`src/rtl/mc_control_fsm.sv`:
```
// -----------------------------------------------------------------------------
// mc_control_fsm
//
// Multicycle main controller. Steps the shared datapath (PC, IR, register
// file, memory, ALU) through one instruction at a time and is the only source
// of ALU operation selects.
//
// Ports
//   clk         system clock, rising edge
//   reset       asynchronous, active-high reset (returns to FETCH)
//   opcode      IR[31:26]
//   funct       IR[5:0]
//   zero        ALU zero flag
//   pc_en       PC load enable, pc_write | (branch_eq & zero) | (branch_ne & ~zero)
//   iord        memory address select: 0 = PC, 1 = ALUOut
//   mem_write   memory write strobe
//   ir_write    instruction register load
//   reg_write   register file write
//   reg_dst     write register: 0 = rt, 1 = rd
//   mem_to_reg  write data: 0 = ALUOut, 1 = MDR
//   alu_src_a   00 = PC, 01 = A, 10 = zero-extended shamt
//   alu_src_b   00 = B, 01 = PC_INC, 10 = ext(imm), 11 = signext(imm) << 2
//   ext_sel     immediate extension: 0 = sign, 1 = zero
//   pc_src      00 = ALU result, 01 = ALUOut, 10 = jump target
//   alu_sel     ALU op select
//   illegal     one-cycle pulse in DECODE for an unsupported opcode/funct
//   state_o     current state, for debug
// -----------------------------------------------------------------------------
module mc_control_fsm #(
  parameter int unsigned PC_INC = 4
) (
  input  logic       clk,
  input  logic       reset,
  input  logic [5:0] opcode,
  input  logic [5:0] funct,
  input  logic       zero,
  output logic       pc_en,
  output logic       iord,
  output logic       mem_write,
  output logic       ir_write,
  output logic       reg_write,
  output logic       reg_dst,
  output logic       mem_to_reg,
  output logic [1:0] alu_src_a,
  output logic [1:0] alu_src_b,
  output logic       ext_sel,
  output logic [1:0] pc_src,
  output logic [3:0] alu_sel,
  output logic       illegal,
  output logic [3:0] state_o
);

  // The datapath hard-wires the alu_src_b = 01 constant.
  if (PC_INC != 4) begin : g_pc_inc_check
    $error("mc_control_fsm: PC_INC must match the datapath constant 4");
  end

  typedef enum logic [3:0] {
    FETCH    = 4'd0,
    DECODE   = 4'd1,
    MEMADR   = 4'd2,
    MEMRD    = 4'd3,
    MEMWB    = 4'd4,
    MEMWR    = 4'd5,
    RTYPE_EX = 4'd6,
    RTYPE_WB = 4'd7,
    BRANCH   = 4'd8,
    IMM_EX   = 4'd9,
    IMM_WB   = 4'd10,
    JUMP     = 4'd11
  } state_t;

  localparam logic [3:0] ALU_ADD = 4'b0010;
  localparam logic [3:0] ALU_SUB = 4'b0000;
  localparam logic [3:0] ALU_SLL = 4'b0011;
  localparam logic [3:0] ALU_SRA = 4'b0111;
  localparam logic [3:0] ALU_AND = 4'b1000;
  localparam logic [3:0] ALU_OR  = 4'b1001;
  localparam logic [3:0] ALU_XOR = 4'b1010;

  localparam logic [5:0] OP_RTYPE = 6'b000000;
  localparam logic [5:0] OP_LW    = 6'b100011;
  localparam logic [5:0] OP_SW    = 6'b101011;
  localparam logic [5:0] OP_BEQ   = 6'b000100;
  localparam logic [5:0] OP_BNE   = 6'b000101;
  localparam logic [5:0] OP_ADDI  = 6'b001000;
  localparam logic [5:0] OP_ANDI  = 6'b001100;
  localparam logic [5:0] OP_ORI   = 6'b001101;
  localparam logic [5:0] OP_J     = 6'b000010;

  localparam logic [5:0] FN_ADD = 6'b100000;
  localparam logic [5:0] FN_SUB = 6'b100010;
  localparam logic [5:0] FN_AND = 6'b100100;
  localparam logic [5:0] FN_OR  = 6'b100101;
  localparam logic [5:0] FN_XOR = 6'b100110;
  localparam logic [5:0] FN_SLL = 6'b000000;
  localparam logic [5:0] FN_SRA = 6'b000011;

  state_t state;
  state_t nxt;

  // Registered copies of the per-state outputs
  logic       iord_r;
  logic       mem_write_r;
  logic       ir_write_r;
  logic       reg_write_r;
  logic       reg_dst_r;
  logic       mem_to_reg_r;
  logic [1:0] alu_src_a_r;
  logic [1:0] alu_src_b_r;
  logic       ext_sel_r;
  logic [1:0] pc_src_r;
  logic [3:0] alu_sel_r;
  logic       pc_write_r;
  logic       branch_eq_r;
  logic       branch_ne_r;

  // Instruction decode
  logic       funct_legal;
  logic       funct_shift;
  logic [3:0] rtype_alu;
  logic       op_legal;
  logic [3:0] imm_alu;
  logic       imm_zext;

  always_comb begin
    funct_legal = 1'b1;
    funct_shift = 1'b0;
    rtype_alu   = ALU_ADD;
    case (funct)
      FN_ADD:  rtype_alu = ALU_ADD;
      FN_SUB:  rtype_alu = ALU_SUB;
      FN_AND:  rtype_alu = ALU_AND;
      FN_OR:   rtype_alu = ALU_OR;
      FN_XOR:  rtype_alu = ALU_XOR;
      FN_SLL: begin
        rtype_alu   = ALU_SLL;
        funct_shift = 1'b1;
      end
      FN_SRA: begin
        rtype_alu   = ALU_SRA;
        funct_shift = 1'b1;
      end
      default: funct_legal = 1'b0;
    endcase
  end

  always_comb begin
    imm_alu  = ALU_ADD;
    imm_zext = 1'b0;
    case (opcode)
      OP_ANDI: begin
        imm_alu  = ALU_AND;
        imm_zext = 1'b1;
      end
      OP_ORI: begin
        imm_alu  = ALU_OR;
        imm_zext = 1'b1;
      end
      default: begin
        imm_alu  = ALU_ADD;
        imm_zext = 1'b0;
      end
    endcase
  end

  always_comb begin
    case (opcode)
      OP_LW, OP_SW, OP_BEQ, OP_BNE,
      OP_ADDI, OP_ANDI, OP_ORI, OP_J: op_legal = 1'b1;
      OP_RTYPE:                       op_legal = funct_legal;
      default:                        op_legal = 1'b0;
    endcase
  end

  // Next-state logic
  always_comb begin
    nxt = FETCH;
    case (state)
      FETCH:  nxt = DECODE;
      DECODE: begin
        case (opcode)
          OP_LW, OP_SW:            nxt = MEMADR;
          OP_RTYPE:                nxt = funct_legal ? RTYPE_EX : FETCH;
          OP_BEQ, OP_BNE:          nxt = BRANCH;
          OP_ADDI, OP_ANDI, OP_ORI: nxt = IMM_EX;
          OP_J:                    nxt = JUMP;
          default:                 nxt = FETCH;
        endcase
      end
      MEMADR:   nxt = (opcode == OP_LW) ? MEMRD : MEMWR;
      MEMRD:    nxt = MEMWB;
      MEMWB:    nxt = FETCH;
      MEMWR:    nxt = FETCH;
      RTYPE_EX: nxt = RTYPE_WB;
      RTYPE_WB: nxt = FETCH;
      BRANCH:   nxt = FETCH;
      IMM_EX:   nxt = IMM_WB;
      IMM_WB:   nxt = FETCH;
      JUMP:     nxt = FETCH;
      default:  nxt = FETCH;
    endcase
  end

  // State register with outputs registered from the next state, so each
  // output register always holds the value belonging to the current state.
  // The reset values are therefore the FETCH outputs; write strobes are
  // separately masked while reset is high.
  always_ff @(posedge clk or posedge reset) begin
    if (reset) begin
      state        <= FETCH;
      iord_r       <= 1'b0;
      mem_write_r  <= 1'b0;
      ir_write_r   <= 1'b1;
      reg_write_r  <= 1'b0;
      reg_dst_r    <= 1'b0;
      mem_to_reg_r <= 1'b0;
      alu_src_a_r  <= 2'b00;
      alu_src_b_r  <= 2'b01;
      ext_sel_r    <= 1'b0;
      pc_src_r     <= 2'b00;
      alu_sel_r    <= ALU_ADD;
      pc_write_r   <= 1'b1;
      branch_eq_r  <= 1'b0;
      branch_ne_r  <= 1'b0;
    end else begin
      state        <= nxt;
      iord_r       <= 1'b0;
      mem_write_r  <= 1'b0;
      ir_write_r   <= 1'b0;
      reg_write_r  <= 1'b0;
      reg_dst_r    <= 1'b0;
      mem_to_reg_r <= 1'b0;
      alu_src_a_r  <= 2'b00;
      alu_src_b_r  <= 2'b00;
      ext_sel_r    <= 1'b0;
      pc_src_r     <= 2'b00;
      alu_sel_r    <= ALU_ADD;
      pc_write_r   <= 1'b0;
      branch_eq_r  <= 1'b0;
      branch_ne_r  <= 1'b0;
      case (nxt)
        FETCH: begin
          ir_write_r  <= 1'b1;
          alu_src_b_r <= 2'b01;
          pc_write_r  <= 1'b1;
        end
        DECODE: begin
          alu_src_b_r <= 2'b11;
        end
        MEMADR: begin
          alu_src_a_r <= 2'b01;
          alu_src_b_r <= 2'b10;
        end
        MEMRD: begin
          iord_r <= 1'b1;
        end
        MEMWB: begin
          reg_write_r  <= 1'b1;
          mem_to_reg_r <= 1'b1;
        end
        MEMWR: begin
          iord_r      <= 1'b1;
          mem_write_r <= 1'b1;
        end
        RTYPE_EX: begin
          alu_src_a_r <= funct_shift ? 2'b10 : 2'b01;
          alu_sel_r   <= rtype_alu;
        end
        RTYPE_WB: begin
          reg_write_r <= 1'b1;
          reg_dst_r   <= 1'b1;
        end
        BRANCH: begin
          alu_src_a_r <= 2'b01;
          alu_sel_r   <= ALU_SUB;
          pc_src_r    <= 2'b01;
          branch_eq_r <= (opcode == OP_BEQ);
          branch_ne_r <= (opcode == OP_BNE);
        end
        IMM_EX: begin
          alu_src_a_r <= 2'b01;
          alu_src_b_r <= 2'b10;
          alu_sel_r   <= imm_alu;
          ext_sel_r   <= imm_zext;
        end
        IMM_WB: begin
          reg_write_r <= 1'b1;
        end
        JUMP: begin
          pc_src_r   <= 2'b10;
          pc_write_r <= 1'b1;
        end
        default: begin
        end
      endcase
    end
  end

  // Strobes are suppressed during reset and in any unused state encoding.
  logic run;
  assign run = ~reset & (state <= JUMP);

  assign pc_en      = run & (pc_write_r | (branch_eq_r & zero) | (branch_ne_r & ~zero));
  assign mem_write  = run & mem_write_r;
  assign ir_write   = run & ir_write_r;
  assign reg_write  = run & reg_write_r;
  assign iord       = iord_r;
  assign reg_dst    = reg_dst_r;
  assign mem_to_reg = mem_to_reg_r;
  assign alu_src_a  = alu_src_a_r;
  assign alu_src_b  = alu_src_b_r;
  assign ext_sel    = ext_sel_r;
  assign pc_src     = pc_src_r;
  assign alu_sel    = alu_sel_r;
  assign illegal    = ~reset & (state == DECODE) & ~op_legal;
  assign state_o    = state;

endmodule

```
`config.mk`:
```
export PLATFORM = ihp-sg13g2
export DESIGN_NAME = mc_control_fsm
export DESIGN_NICKNAME = d
export VERILOG_FILES = /design/src/rtl/mc_control_fsm.sv
export SDC_FILE = /design/constraint.sdc
export NUM_CORES = 1
export LEC_CHECK = 0
export BUFFER_PORTS_ARGS = -buffer_cell sg13g2_buf_2
export CAP_MARGIN = 40
export CORE_MARGIN = 30
export CORE_UTILIZATION = 52
export DETAILED_ROUTE_END_ITERATION = 8
export PLACE_DENSITY = 0.8
export SYNTH_ARGS = -nofsm -noshare
export SYNTH_HDL_FRONTEND = slang
export SYNTH_SLANG_ARGS = --single-unit
```
`constraint.sdc`:
```
create_clock -name clk -period 1.4 [get_ports clk]
set_clock_uncertainty 0.15 [all_clocks]
set_input_delay 0.07 -clock clk [delete_from_list [all_inputs] [get_ports clk]]
set_output_delay 0.07 -clock clk [all_outputs]
set_load 0.02 [all_outputs]
```
After elaboration in Yosys (flattened, before gate mapping)

Index checks and enable logic that the tools add are counted.

Flip-flop bits (word level): 24
Bits in latches: 0
Memory bits (writable): 0
ROM bits: 0
Output and inout bits: 23
Word-level logic and storage cells: 101
Memories: 0

Add/subtract/negate cells: 0
$mul: 0
Divide/modulo/power cells: 0
Magnitude comparators: 1
Eq/ne operators: 30
Shift operators: 0
Mux-type cells: 25
Bitwise logic cells: 14
Reduce and logical (&&, ||, !) cells: 16

Operator list:

| operator                                                               | number |
|---|---|
| 4-bit one-hot mux with 6 select lines                                  | 2 |
| 6-bit equality test (second input constant)                            | 7 |
| 4-bit by 3-bit equality test with 1-bit output (second input constant) | 5 |
| 4-bit equality test (second input constant)                            | 5 |
| 4-bit one-hot mux with 5 select lines                                  | 1 |
| 6-bit by 4-bit equality test with 1-bit output (second input constant) | 3 |
| 4-bit by 2-bit equality test with 1-bit output (second input constant) | 4 |
| 2-bit OR reduction                                                     | 7 |
| 1-bit two-way mux                                                      | 13 |
| 6-bit by 2-bit equality test with 1-bit output (second input constant) | 2 |
| 6-bit by 3-bit equality test with 1-bit output (second input constant) | 2 |
| 6-bit zero test                                                        | 2 |
| 4-bit one-hot mux with 3 select lines                                  | 1 |
| 1-bit bitwise AND                                                      | 9 |
| 3-bit OR reduction                                                     | 3 |
| 4-bit by 1-bit equality test with 1-bit output (second input constant) | 2 |
| 4-bit zero test                                                        | 2 |
| 2-bit one-hot mux with 2 select lines                                  | 2 |
| 4-bit one-hot mux with 2 select lines                                  | 1 |
| 8-bit OR reduction                                                     | 1 |
| 7-bit OR reduction                                                     | 1 |
| 3-bit two-way mux                                                      | 2 |
| 2-bit one-hot mux with 3 select lines                                  | 1 |
| 4-bit <= comparator (second input constant)                            | 1 |
| 4 further kinds                                                        | 7 |

Depth between registers and ports, before layout

Word-level depth: 9
Gate-level depth with buffers: 7
Depth with buffers taken out: 6

Worst setup path before layout

OpenSTA, ideal clock, no wires.

Kind: reg2reg
Start: register state[2] (netlist: state_o[2])
End: register alu_src_b_r[0] (netlist: alu_src_b[0])
Library setup time: 123 ps
Data arrival time: 986 ps
Data required time: 1127 ps
Path slack: 141 ps
Cell stages (with the launch flop): 8
Buffers on the path: 1
Period minus slack after synthesis: 1259 ps
Cells stage by stage: dfrbpq_1 -> buf_16 -> nand2b_2 -> nor2b_2 -> and2_2 -> nand3_1 -> and3_1 -> a21oi_1

Longest elaborated chain between the ends: 5
Elaborated cells between the ends (all ways): 13
Classes of those cells: 8 x eq/ne; 2 x mux; 3 x reduce/logical

Ends and longest elaborated chain:

| element                                                                               | line | source |
|---|---|---|
| start: declaration                                                                    | 99   | `state_t state;` |
| start signal: assignment                                                              | 227  | `state <= nxt;` |
| 4-bit equality test, or another cell as far along                                     | 179  | `case (state)` |
| 4-bit one-hot mux with 6 select lines *                                               | 179  |  |
| 4-bit equality test or 4-bit by 2-bit equality test with 1-bit output (tied branches) | 242  | `case (nxt)` |
| 2-bit OR reduction (no source line)                                                   | -    |  |
| 2-bit one-hot mux with 3 select lines *                                               | 242  |  |
| end signal: assignment                                                                | 245  | `alu_src_b_r <= 2'b01;` |
| end signal: assignment                                                                | 249  | `alu_src_b_r <= 2'b11;` |
| end signal: assignment                                                                | 253  | `alu_src_b_r <= 2'b10;` |
| end: declaration                                                                      | 110  | `logic [1:0] alu_src_b_r;` |

Every way passes the cells marked *; elsewhere a longest branch is shown, timed or not.

Worst setup path after layout

Start: register state[2] (netlist: state_o[2])
End: output port illegal

Longest elaborated chain between the ends: 3

Ends and longest elaborated chain:

| element                                        | line | source |
|---|---|---|
| 4-bit by 1-bit equality test with 1-bit output | 316  | `assign illegal = ~reset & (state == DECODE) & ~op_legal;` |
| 1-bit bitwise AND (2 in series)                | 316  |  |
| end: declaration                               | 49   | `output logic illegal,` |

Every way passes these cells.

==> impl_results.rst <==
.. list-table::
   :header-rows: 1

   * - Metric
     - Value
   * - DRT Wirelength
     - 4850 µm
   * - Final Cell Area
     - 2800 µm²
   * - Worst flop-to-flop path endpoint
     - alu_sel[3]
   * - Type of the worst min-delay path
     - in2reg
   * - Metal3 wire length
     - 2140 µm
   * - First-pass detailed-route iteration total
     - 4
   * - Overall global routing resource usage
     - 4.24%
   * - Maximum Capacitance Violations
     - 0
   * - Worst Path Class, Setup
     - reg2out
   * - First-iteration detailed-routing DRC count
     - 83
   * - Number of port buffers
     - 37
   * - HPWL after detailed placement
     - 3940 µm
   * - Part of the Yosys area used for sequential elements
     - 52.4%
   * - Pwr Density
     - 634 nW/µm²
   * - Total length of routed Metal4 wires
     - 202 µm
   * - Mapped Area
     - 2240 µm²
   * - Die outline area
     - 15800 µm²
   * - Height of the chip
     - 126 µm
   * - Reg-to-reg startpoint
     - state_o[2]
   * - N_taps
     - 0
   * - Ratio of routed vias to standard cells
     - 6.00
   * - Number of clock sinks seen by CTS
     - 24
   * - Placement row count
     - 17
   * - Final worst-path cycle share
     - 93.1%
   * - GR Overflow Total
     - 0
   * - Reg-to-reg setup timing slack
     - 180 ps
   * - Routed wire per std cell
     - 24.6 µm
   * - Ratio of cells with drive above 1 in the final layout
     - 25.4%
   * - Total Negative Setup Slacks
     - 0 ps
   * - Most frequent standard cell in the layout excluding fill and tap cells
     - sg13g2_buf_2
   * - Effective utilization at floorplan
     - 53.5%
   * - Pin count of the biggest net entering global routing
     - 9
   * - Routing usage on Metal3
     - 6.35%
   * - Clock network latency to the later pin of the worst-skew pair
     - 200 ps
   * - Metal4 Resource Use GR
     - 0%
   * - Total inserted antenna cells
     - 0
   * - Warnings, synthesis
     - 1
   * - Antenna violations before repair
     - 0
   * - Most used cells in the layout excluding fill and tap cells
     - sg13g2_buf_2, sg13g2_dfrbpq_1, sg13g2_nand2_1
   * - CTS tree
     - done
   * - Overall die width
     - 126 µm
   * - Peak supply drop
     - 4.23 mV
   * - Mean instance size in the synthesized netlist
     - 16.3 µm²
   * - Register clock-pin slew on the reported worst setup and hold paths
     - 60 ps
   * - Number of fill cells
     - 225
   * - Placeable core region
     - 4190 µm²
   * - Max-slew headroom at the worst pin
     - 88.3%
   * - First-pass GRT wire length
     - 7370 µm
   * - Max-fanout violation count
     - 0
   * - Type of destination of the critical path
     - output pin
   * - FF+latch count, synth
     - 24
   * - Result of the run
     - finished clean
   * - Peak clock frequency supported by timing
     - 0.767 GHz
   * - Maximum buffer depth of the clock tree
     - 2
   * - Cell count of the worst reg-to-reg path
     - 6
   * - Buffer type at the clock tree root
     - sg13g2_buf_2
   * - Setup violators final
     - 0
   * - Post-CTS setup-driven buffer insertion count
     - 0
   * - Arrival time at the worst endpoint
     - 1080 ps
   * - Total Nets Final
     - 214
   * - Setup crit start
     - state_o[2]
   * - Number of global-route vias before repair
     - 1130
   * - Required arrival time at the worst endpoint
     - 1180 ps
   * - Worst Setup Start Kind
     - flop
   * - WL Metal2
     - 2510 µm
   * - Number of design rule violations left after detail routing
     - 0
   * - CTS H-tree lvls
     - 2
   * - Pleak
     - 101 nW
   * - Total vias in the final route
     - 1182
   * - Syn nets
     - 153
   * - Slew @ Worst Pin
     - 293 ps
   * - Count of cell types in the netlist
     - 27
   * - Number of hold violations in the final report
     - 0
   * - Count of final max-slew check failures
     - 0
   * - Top Usage Layer GRT
     - Metal2
   * - Core Util, Final
     - 66.8%
   * - Min Tclk post-route
     - 1300 ps
   * - Number of routed nets with antenna violations
     - 0
   * - Number of CTS-inserted buffers
     - 5
   * - Critical Path Fanout Max
     - 5
   * - Routability cong.
     - 0.541
   * - Gate count of the mapped netlist
     - 138
   * - Area overhead of the layout relative to synthesis
     - 24.8%
   * - Unrepaired setup endpoints after global routing
     - no
   * - CP Capture Point
     - illegal
   * - Metal2 track demand over resource
     - 11.2%
   * - Cell Area, Placed
     - 2570 µm²
   * - Number of top-level design ports
     - 38
-- metal layers --
metal	vias to the layer above	share of wire, %
Metal2	533	52
Metal5	-	0
Metal3	46	44
Metal4	0	4.2
Metal1	603	-
-- how the worst min path moves through the flow --
stage              start          end  slack, ps  cells past startpoint
2_1_floorplan  opcode[0]  branch_eq_r        -30                      1
3_3_place_gp   opcode[0]  branch_eq_r        100                      2
3_5_place_dp   opcode[0]  branch_eq_r        110                      2
4_1_cts         funct[1]   alu_sel[1]          6                      4
5_1_grt         funct[1]   alu_sel[1]          2                      4
6_report       opcode[3]  mem_write_r         20                      3
-- synth_stat cells --
master / number / area share [%]
sg13g2_nand2b_2: 1 / 0.65
sg13g2_nor2_2: 1 / 0.49
sg13g2_inv_1: 11 / 2.7
sg13g2_buf_8: 1 / 1.1
sg13g2_and2_2: 1 / 0.49
sg13g2_nor2_1: 9 / 2.9
sg13g2_buf_16: 1 / 2.0
sg13g2_a22oi_1: 2 / 0.97
sg13g2_nand2b_1: 7 / 2.8
sg13g2_nand3b_1: 1 / 0.57
sg13g2_and4_1: 1 / 0.65
sg13g2_nor4_1: 1 / 0.49
sg13g2_nor2b_2: 1 / 0.57
sg13g2_nand3_1: 4 / 1.6
sg13g2_or2_1: 4 / 1.6
sg13g2_a21oi_1: 10 / 4.0
sg13g2_nand2_1: 13 / 4.2
sg13g2_and3_1: 3 / 1.7
sg13g2_a221oi_1: 3 / 1.9
sg13g2_dfrbpq_1: 24 / 52
sg13g2_nor3_1: 8 / 3.2
sg13g2_or2_2: 1 / 0.49
sg13g2_nor2b_1: 12 / 4.9
sg13g2_nand4_1: 2 / 0.97
sg13g2_a21o_1: 1 / 0.57
sg13g2_o21ai_1: 9 / 3.6
sg13g2_and2_1: 6 / 2.4
-- worst max-delay path, stage by stage (launching register included) --
cell and delay, ps:
sg13g2_dfrbpq_1 220, sg13g2_nand2b_2 160, sg13g2_nor2b_2 90, sg13g2_nor2b_2 140, sg13g2_and4_1 180, sg13g2_buf_2 110
-- per-stage QoR --
| step | worst slack, ps | std cells | hold WS (ps) | power, mW |
|---|---|---|---|---|
| 3_3_place_gp | 97.3 | 181 | 102 | 1.56 |
| 6_report | 96.2 | 197 | 21.5 | 1.78 |
| 4_1_cts | 21.5 | 197 | 6.16 | 1.78 |
| 2_1_floorplan | 141 | 138 | -27.2 | 1.42 |
| 3_5_place_dp | 68.5 | 181 | 107 | 1.57 |
| 5_1_grt | 4.67 | 197 | 2.20 | 1.86 |
-- repair_timing --
| action | in CTS | in global routing |
|---|---|---|
| setup endpoints to repair | 0 | 1 |
| hold endpoints to repair | 8 | 0 |
| hold buffers | 11 | 0 |
| gates resized for setup | 0 | 3 |
-- kinds of logic (layout without fill, tap and decap cells) --
kind of cell           count (synthesis)  after routing  share of synthesized area [%]
AO/OA/AOI/OAI                         25             25                           11.2
flip-flops                            24             24                           52.4
buffers and inverters                 13             72                           5.74
AND/OR/NAND/NOR                       76             76                           30.7
-- power by group --
group	switching (mW)	internal (mW)	total [mW]
registers	0.0377	1.08	1.11
logic	0.266	0.200	0.466
clock network	0.125	0.0713	0.196
-- layout make-up --
type,instances,area [µm²],share of cell area (%)
inverter,11,59.9,2.14
sequential,24,1180,42.1
multi-input combinational,101,943,33.7
timing repair buffer,56,573,20.5
clock buffer,5,45.4,1.62
Power figures use the tool's default switching activity.
